===== config.mk =====
export PLATFORM = asap7
export DESIGN_NAME = button_multi_debounce
export DESIGN_NICKNAME = d
export VERILOG_FILES = /design/src/rtl/button_multi_debounce.sv
export SDC_FILE = /design/constraint.sdc
export NUM_CORES = 1
export LEC_CHECK = 0
export BUFFER_PORTS_ARGS = -buffer_cell BUFx2_ASAP7_75t_R
export CELL_PAD_IN_SITES_DETAIL_PLACEMENT = 1
export CELL_PAD_IN_SITES_GLOBAL_PLACEMENT = 1
export CORE_ASPECT_RATIO = 1.4
export CORE_MARGIN = 1
export CORE_UTILIZATION = 45
export CORNER = BC
export CTS_BUF_LIST = BUFx16f_ASAP7_75t_R
export DETAILED_ROUTE_END_ITERATION = 16
export GPL_TIMING_DRIVEN = 0
export PLACE_DENSITY_LB_ADDON = 0.1
export SYNTH_ARGS = -nofsm -noshare
export SYNTH_HDL_FRONTEND = slang
export SYNTH_SLANG_ARGS = --single-unit

===== constraint.sdc =====
# times in ps, capacitances in fF
create_clock -name clk -period 280 [get_ports clk]
set_input_delay 0 -clock clk [delete_from_list [all_inputs] [get_ports clk]]
set_output_delay 0 -clock clk [all_outputs]
set_load 10 [all_outputs]

===== src/rtl/button_multi_debounce.sv =====
// Multi-channel push-button conditioner: synchronize, debounce, then emit a
// press pulse or toggle per channel plus a long-press flag.
module button_multi_debounce #(
    parameter int NUM_BUTTONS     = 4,
    parameter int DEBOUNCE_CYCLES = 16,
    parameter int HOLD_CYCLES     = 1000
) (
    input  logic                   clk,
    input  logic                   reset_n,
    input  logic [NUM_BUTTONS-1:0] pressed,
    input  logic [NUM_BUTTONS-1:0] mode,
    output logic [NUM_BUTTONS-1:0] out,
    output logic [NUM_BUTTONS-1:0] held
);

    localparam int               CNT_W     = $clog2(DEBOUNCE_CYCLES + 1);
    localparam logic [CNT_W-1:0] DEB_LAST  = CNT_W'(DEBOUNCE_CYCLES - 1);
    localparam logic [23:0]      HOLD_MAX  = 24'(HOLD_CYCLES);
    localparam logic [23:0]      HOLD_LAST = 24'(HOLD_CYCLES - 1);

    logic [NUM_BUTTONS-1:0] sync1_q, sync1_d;
    logic [NUM_BUTTONS-1:0] sync2_q, sync2_d;
    logic [NUM_BUTTONS-1:0] stable_q, stable_d;
    logic [NUM_BUTTONS-1:0] mode_q, mode_d;
    logic [NUM_BUTTONS-1:0] out_q, out_d;
    logic [NUM_BUTTONS-1:0] held_q, held_d;
    logic [CNT_W-1:0]       deb_cnt_q  [NUM_BUTTONS];
    logic [CNT_W-1:0]       deb_cnt_d  [NUM_BUTTONS];
    logic [23:0]            hold_cnt_q [NUM_BUTTONS];
    logic [23:0]            hold_cnt_d [NUM_BUTTONS];

    logic [NUM_BUTTONS-1:0] press_evt;
    logic [NUM_BUTTONS-1:0] release_evt;
    logic [NUM_BUTTONS-1:0] mode_chg;

    assign mode_chg = mode ^ mode_q;

    always_comb begin
        sync1_d     = pressed;
        sync2_d     = sync1_q;
        mode_d      = mode;
        stable_d    = stable_q;
        out_d       = out_q;
        held_d      = held_q;
        press_evt   = '0;
        release_evt = '0;
        for (int i = 0; i < NUM_BUTTONS; i++) begin
            deb_cnt_d[i]  = deb_cnt_q[i];
            hold_cnt_d[i] = hold_cnt_q[i];

            // Counter holds the number of consecutive samples disagreeing with stable
            if (sync2_q[i] == stable_q[i]) begin
                deb_cnt_d[i] = '0;
            end else if (deb_cnt_q[i] == DEB_LAST) begin
                stable_d[i]    = ~stable_q[i];
                deb_cnt_d[i]   = '0;
                press_evt[i]   = ~stable_q[i];
                release_evt[i] = stable_q[i];
            end else begin
                deb_cnt_d[i] = deb_cnt_q[i] + CNT_W'(1);
            end

            if (press_evt[i]) begin
                hold_cnt_d[i] = '0;
            end else if (stable_q[i] && (hold_cnt_q[i] != HOLD_MAX)) begin
                hold_cnt_d[i] = hold_cnt_q[i] + 24'd1;
            end

            // Release wins if it coincides with the counter reaching its limit
            if (release_evt[i]) begin
                held_d[i] = 1'b0;
            end else if (stable_q[i] && (hold_cnt_q[i] == HOLD_LAST)) begin
                held_d[i] = 1'b1;
            end

            if (mode_chg[i]) begin
                out_d[i] = 1'b0;
            end else if (mode_q[i]) begin
                out_d[i] = out_q[i] ^ press_evt[i];
            end else begin
                out_d[i] = press_evt[i];
            end
        end
    end

    always_ff @(posedge clk or negedge reset_n) begin
        if (!reset_n) begin
            sync1_q  <= '0;
            sync2_q  <= '0;
            stable_q <= '0;
            mode_q   <= '0;
            out_q    <= '0;
            held_q   <= '0;
            for (int i = 0; i < NUM_BUTTONS; i++) begin
                deb_cnt_q[i]  <= '0;
                hold_cnt_q[i] <= '0;
            end
        end else begin
            sync1_q  <= sync1_d;
            sync2_q  <= sync2_d;
            stable_q <= stable_d;
            mode_q   <= mode_d;
            out_q    <= out_d;
            held_q   <= held_d;
            for (int i = 0; i < NUM_BUTTONS; i++) begin
                deb_cnt_q[i]  <= deb_cnt_d[i];
                hold_cnt_q[i] <= hold_cnt_d[i];
            end
        end
    end

    assign out  = out_q;
    assign held = held_q;

endmodule


# [After elaboration in Yosys (flattened, before gate mapping)]
# Index checks and enable logic that the tools add are counted.
[classes] n_reduce_logical=20 mux=48 bitwise=13 eq_ne=16 addsub=8
[ops] cell="24-bit two-way mux" count=8
[ops] cell="24-bit by 1-bit adder with 24-bit output (second input constant)" count=4
[ops] cell="24-bit by 10-bit == test with 1-bit output (second input constant)" count=4
[ops] cell="24-bit by 10-bit != test with 1-bit output (second input constant)" count=4
[ops] cell="5-bit two-way mux" count=8
[ops] cell="1-bit two-way mux" count=32
[ops] cell="5-bit by 1-bit adder with 5-bit output (second input constant)" count=4
[ops] cell="5-bit by 4-bit == test with 1-bit output (second input constant)" count=4
[ops] cell="2-bit nonzero test" count=8
[ops] cell="1-bit logical AND" count=8
[ops] cell="1-bit inverter" count=8
[ops] cell="2-bit AND reduction" count=4
[ops] cell="1-bit == test" count=4
[ops] cell="1-bit bitwise XOR" count=4
[ops] cell="4-bit bitwise XOR" count=1
[word_totals] reg_bits=140 out_inout_bits=8 input_bits=10 wordCells=125

# [Logic depth before layout (Yosys ltp)]
# Gate-level depths: netlist of the first run.
[logic_depth] depth_word=6 ltp_mapped=8 mapped_depth_nobuf=5

# [Least setup slack after synthesis of the first run]
# OpenSTA, ideal clock, no wires.
[synth_path] kind="register to register" from="register hold_cnt_q[24] (netlist name)" to="register hold_cnt_q[45] (netlist name)" n_path_buf=2 path_stages_with_launch=8 path_slack_ps=53.5 required_time_ps=265.2 setup_time_ps=14.8 t_arrival_ps=211.8 synth_period_minus_slack_ps=226.5 cell_sequence="DFFASRHQNx1 -> BUFx3 -> OR4x1 -> OR4x1 -> OR4x2 -> BUFx6f -> OAI21x1 -> OA211x2"
[synth_via] elab_chain_len=3 elab_cells_between_ends=6 classes_between="add/sub: 1; eq/ne: 1; mux: 2; reduce/logical: 2"
[synth_rtl] element="start: declaration" line="29" rtl="logic [23:0] hold_cnt_q [NUM_BUTTONS];"
[synth_rtl] element="start signal: indexed assignment" line="107" rtl="hold_cnt_q[i] <= hold_cnt_d[i];"
[synth_rtl] element="24-bit by 1-bit adder with 24-bit output or 24-bit by 10-bit != test with 1-bit output (tied branches)" line="66, 65"
[synth_rtl] element="24-bit two-way mux or 1-bit logical AND (tied branches)" line="65" rtl="end else if (stable_q[i] && (hold_cnt_q[i] != HOLD_MAX)) begin"
[synth_rtl] element="24-bit two-way mux or 2-bit nonzero test (tied branches)"
# Parallel ways exist; a longest one is shown, timed or not. The select of a mux whose other input is x is not followed.
# A chain may end at the register's enable or synchronous reset.

# [Worst setup path in the final report of the first run]
# Same ends and word-level chain as after synthesis.

==> results of run 1 <==
-- layer usage --
metal / share of wire, % / vias to the layer above
M7: 0 / -
M6: 0 / 0
M5: 2.0 / 0
M4: 4.0 / 37
M3: 58 / 197
M2: 36 / 4029
M1: - / 2618
-- final timing paths --
path	start	end	slack, ps	cells past startpoint
worst min register to register	sync1_q[2]$_DFF_PN0_	sync2_q[2]$_DFF_PN0_	28	1
worst max-delay path	hold_cnt_q[24]$_DFFE_PN0P_	hold_cnt_q[45]$_DFFE_PN0P_	32	7
min in group clk	mode[1]	mode_q[1]$_DFF_PN0_	4	5
worst min-delay path	reset_n	hold_cnt_q[66]$_DFFE_PN0P_	2	5
worst max register to register	hold_cnt_q[24]$_DFFE_PN0P_	hold_cnt_q[45]$_DFFE_PN0P_	32	7
max in group asynchronous	reset_n	hold_cnt_q[91]$_DFFE_PN0P_	219	5
-- flip-flops by register name, indices dropped and copies added, names as in the netlist --
register    flops
hold_cnt_q     96
deb_cnt_q      20
held            4
mode_q          4
out             4
stable_q        4
sync1_q         4
sync2_q         4
-- critical path: stages (launching register included) --
cell and delay, ps:
DFFASRHQNx1 39, BUFx3 20, OR4x1 30, OR4x1 42
OR4x2 45, BUFx6f 21, OAI21x1 9, OA211x2 20
-- what timing repair did --
action	4_1_cts	5_1_grt
endpoints found under the setup margin	0	0
hold buffers	43	0
endpoints found under the hold margin	47	0
-- cell usage in the layout, fill, tap and decap left out, drive strengths merged, types with 33 or more instances in the layout --
master and n:
OR3 58, BUF 107, TIEHI 140, OAI21 43
INV 63, OR2 33, AND3 77, DFFASRHQN 140
NAND2 58, OR4 36
-- cell families after synthesis --
logic type | count (synthesis)
compound gates | 90
xor+xnor | 18
buf+inv | 78
flops | 140
other cells | 1
simple gates | 334
-- area by class of cell --
type | count | share of cell area (%)
Buffer | 28 | 1.93
Tie cell | 140 | 4.97
Clock inverter | 13 | 0.639
Tap cell | 130 | 3.08
Multi-Input combinational cell | 442 | 36.0
Inverter | 50 | 1.77
Timing Repair Buffer | 62 | 4.08
Sequential cell | 140 | 43.1
Clock buffer | 17 | 4.42
-- power breakdown --
group	total, mW	internal [mW]	switching (mW)	leakage, nW
logic	0.0792	0.0310	0.0482	39.8
registers	0.456	0.446	0.0105	14.2
clock network	0.905	0.568	0.337	6.00
total	1.44	1.04	0.396	60.1
-- per-stage QoR --
step / worst slack, ps / area, sq um / power (mW) / hold WS, ps
4_1_cts: 34.8 / 123 / 1.45 / 0.743
3_5_place_dp: 39.7 / 114 / 0.529 / 1.13
3_3_place_gp: 41.1 / 113 / 0.523 / 1.05
6_report: 32.5 / 123 / 1.44 / 2.12
5_1_grt: 27.1 / 123 / 1.48 / 1.19
2_1_floorplan: 53.5 / 108 / 0.503 / -16.9
==> flow_summary.toml, run 1 <==
[outcome]
status = "completed"

[synthesis]
synthArstFlopShare_pct = 100
syn_area_sq_um = 102
synth_area_leader_cell = "DFFASRHQNx1"
syn_avg_cell_area_sq_um = 0.154
netlist_instances = 661
synthAdderAreaFrac_pct = 0
synth-compound-area-share_pct = 10.1
yosys.cell_count.top_type = "DFFASRHQNx1"
yosysUniqueCellTypes = 32
post_synth_xor_area_fraction_pct = 2.83
synthSimpleGateAreaFrac_pct = 30.6
ys_warn_count = 1
ys_seq_area_share_pct = 52.0
ys.flop_type = "DFFASRHQNx1"
netlist_top_cells_count = "140 x DFFASRHQNx1, 77 x AND3x1, 58 x NAND2x1, 53 x OR3x1, 50 x INVx1"
synthTopCellsByArea = "DFFASRHQNx1 52%, AND3x1 6.6%, NAND2x1 5.0%, OAI21x1 4.9%, OR3x1 4.5%"
synth.top_cell.area_share_pct = 52.0
synth-seq-cells = 140
synth_comb_area_leader = "simple AND/OR/NAND/NOR gates"

[final_layout]
num-fill-cells = 1522
nets = 891
fin_cells = 1022
regArea_sq_um = 53.1
final_core_util_pct = 55.3
syn_to_final_growth_pct = 20.7
antenna_cells = 0
drive_above_1_share_pct = 24.6
multi_input_area_sq_um = 44.4

[route]
drt_iter0_markers = 155
wl_per_cell_um = 1.87
wl_m4_um = 77
detail_route.first_pass.iterations = 4
viasPerCell = 6.73
m3_length_mm = 1.11
drc_errors = 0
ant_nets = 0
wl_m2_um = 682
wl_mm = 1.91
vias = 6881

[global_route]
grt_pass1_vias = 6877
use_m4_pct = 2.19
m3_usage_pct = 19.6
grt_pass1_wl_mm = 3.20
use_m2_pct = 16.6
grt_use_total_pct = 8.42
top_usage_layer = "M3"
grt_overflow = 0
grt_start_max_net_pins = 60

[placement]
dp_hpwl_mm = 1.34
gp_congestion = 0.552
port_buffers = 17
placed_cells = 949

[sta]
final-max-slew-violation-count = 0
fin_tns_setup_ps = 0
rsz0062_at_grt = "no"
slew_headroom_pct = 60.5
fmax_ghz = 4.04
setup_viol = 0
timing.final.crit_share_pct = 88.4
tightest_slew_ps = 126
fin_crit_ps = 248
clock-skew-final_ps = 4.97
finalHoldViolations = 0

[critical_path]
critPathLaunchType = "register"
timing_worst_setup_path_type = "reg -> reg"
worst-path-max-fanout = 10
cp.required_ps = 311
critPathArrivalTime_ps = 278
end_kind = "register"

[worst_hold_path]
hold_class = "in -> async"

[clocking]
clk_pin_slew_worst_paths_ps = 10
cts_sinks = 140
cts_max_level = 4
cts_buffer_depth = 2
clkLatencyLatePin_ps = 48
cts_tree = "built"
clockRootBuffer = "BUFx16f"
cts_setup_buffers = 0
numCtsBuffers = 17
ctsResizeCount = 0

[power_and_ir_drop]
power_density_nw_per_um2 = 11700
p_leak_nw = 60.1
peakVddDrop_v = 0.00641

[floorplan]
design.die.area_sq_um = 292
die_y_um = 19.8
placementRows = 65
io_pins = 18
die_x_um = 14.7
core_sq_um = 223
start_util_pct = 45.8

[run]
max_cap_violations = 0
No activity file was read; power rests on OpenSTA's default activity.
==> run 2, diff against run 1 <==
- PLACE_DENSITY: not set -> 0.73
- PLACE_DENSITY_LB_ADDON: 0.1 -> not set
- clock period: 280 -> 250 ps (I/O delays scaled with it)
==> run 2 against run 1 <==
Worst setup slack worse by 27 ps; total power is 13% higher; global-route usage is 0.22 points higher; clock power is 13% higher; sequential power is 12% higher; count of clock-buffer cells in the layout stayed put; core utilization is 0.15 points higher; largest power group unchanged; highest routed layer unchanged; sequential share of layout area is 0.12 points lower; first-iteration DRC count is 5.8% lower; die area stayed put.
==> flow_summary.toml, run 2 (same netlist as run 1, synthesis figures left out) <==
[global_route]
grt_use_total_pct = 8.63
grt_start_max_net_pins = 54
grt_overflow = 0
grt_pass1_wl_mm = 3.29
grt_pass1_vias = 7026

[sta]
rsz0062_at_grt = "no"
fin_tns_setup_ps = 0
slew_headroom_pct = 55.2
fin_crit_ps = 244
fmax_ghz = 4.09
timing.final.crit_share_pct = 97.7
final-max-slew-violation-count = 0
tightest_slew_ps = 143
finalHoldViolations = 0
setup_viol = 0
clock-skew-final_ps = 10.7

[clocking]
cts_sinks = 140
clk_pin_slew_worst_paths_ps = 9
cts_tree = "built"
cts_max_level = 4
numCtsBuffers = 17
clkLatencyLatePin_ps = 52
clockRootBuffer = "BUFx16f"
cts_buffer_depth = 2

[route]
detail_route.first_pass.iterations = 3
viasPerCell = 6.74
drt_iter0_markers = 146
vias = 6922
wl_m2_um = 700
wl_per_cell_um = 1.90
wl_mm = 1.96
ant_nets = 0
m3_length_mm = 1.13
wl_m4_um = 86
drc_errors = 0

[final_layout]
final_core_util_pct = 55.5
drive_above_1_share_pct = 25.0
regArea_sq_um = 53.1
largest_register_ffs = 96
antenna_cells = 0
num-fill-cells = 1529
multi_input_area_sq_um = 44.4
top_register = "hold_cnt_q"
final_cell_mix = "140 x DFFASRHQNx1, 140 x TIEHIx1, 81 x BUFx2"
nets = 894
syn_to_final_growth_pct = 21.0
reg_top3 = "hold_cnt_q (96), deb_cnt_q (20)"

[critical_path]
reg2regPathDepth = 6
timing_worst_setup_path_type = "reg -> reg"
cp.required_ps = 284
reg2reg_slack_ps = 6
cp_cell_sequence = "BUFx6f, OR5x1, OR5x1, NOR2x1, AND4x1, AO21x1"
worst-path-max-fanout = 6
critPathArrivalTime_ps = 278
max_stage_delay_ps = 51
cp-startpoint = "hold_cnt_q[0]$_DFFE_PN0P_"
reg2reg_to = "hold_cnt_q[23]$_DFFE_PN0P_"
crit_family = "simple AND/OR/NAND/NOR gates"
end_kind = "register"
critPathLaunchType = "register"
worst-path-buf-inv = 1
cp_common_cell = "OR5x1"
slowest_stage = "OR5x1"
worstReg2RegStart = "hold_cnt_q[0]$_DFFE_PN0P_"

[floorplan]
placementRows = 65
die_x_um = 14.7
start_util_pct = 45.8
die_y_um = 19.8
design.die.area_sq_um = 292
io_pins = 18
core_sq_um = 223

[power_and_ir_drop]
p_leak_nw = 60.5
peakVddDrop_v = 0.00676
power_density_nw_per_um2 = 13100

[placement]
port_buffers = 17
gp_congestion = 0.531
dp_hpwl_mm = 1.34

[run]
max_cap_violations = 0

[worst_hold_path]
hold_depth = 5
hold_start = "mode[1]"
whs_endpoint = "mode_q[1]$_DFF_PN0_"
hold_class = "in -> reg"

[outcome]
status = "completed"
## run 2: report_power, final
part           switching [mW]  total (mW)  leakage, nW  internal (mW)
Sequential             0.0116       0.510         14.2          0.498
Clock                   0.382        1.02         6.02          0.640
Combinational          0.0544      0.0894         40.2         0.0350
Total                   0.448        1.62         60.5           1.17
## run 2: what timing repair did
action	CTS	global route
hold buffers	43	1
gates resized for setup	0	1
endpoints found under the setup margin	0	2
setup buffers	0	2
hold endpoints to repair	51	2
## run 2: worst max path at each step
stage / to / slack, ps / depth (start not counted)
after floorplan: hold_cnt_q[45]$_DFFE_PN0P_ / 23 / 7
after global placement: hold_cnt_q[45]$_DFFE_PN0P_ / 11 / 7
after detailed placement: hold_cnt_q[23]$_DFFE_PN0P_ / 10 / 6
after CTS: hold_cnt_q[45]$_DFFE_PN0P_ / 3 / 7
after global routing: hold_cnt_q[23]$_DFFE_PN0P_ / 0.4 / 6
final: hold_cnt_q[23]$_DFFE_PN0P_ / 6 / 6
## run 2: worst register-to-register path, stage by stage, from the launching register on
cell and delay (ps):
DFFASRHQNx1 42, BUFx6f 18, OR5x1 46, OR5x1 51, NOR2x1 31, AND4x1 27, AO21x1 12
## run 2: final cells by class
cell class | count | area share, %
Multi-Input combinational cell | 442 | 36.0
Clock buffer | 17 | 4.41
Clock inverter | 15 | 0.696
Inverter | 50 | 1.77
Timing Repair Buffer | 65 | 4.27
Tap cell | 130 | 3.07
Tie cell | 140 | 4.96
Buffer | 28 | 1.92
Sequential cell | 140 | 42.9
## run 2: metrics by stage
| stage | instance area (sq um) | setup WS [ps] | hold WS, ps | power [mW] | std cells |
|---|---|---|---|---|---|
| 2_1_floorplan | 108 | 23.5 | -16.9 | 0.564 | 800 |
| 3_3_place_gp | 113 | 11.1 | 1.05 | 0.587 | 947 |
| 3_5_place_dp | 114 | 10.4 | 1.13 | 0.593 | 949 |
| 4_1_cts | 123 | 3.16 | 0.619 | 1.63 | 1024 |
| 5_1_grt | 124 | 0.447 | 5.77 | 1.67 | 1027 |
| 6_report | 124 | 5.68 | 5.32 | 1.62 | 1027 |
## run 2: layer usage
metal | share of wire (%) | track usage (%)
M2 | 36 | 17.3
M3 | 58 | 20.1
M4 | 4.4 | 2.08
M5 | 1.9 | 2.23
M6 | 0 | 0
M7 | 0 | 0
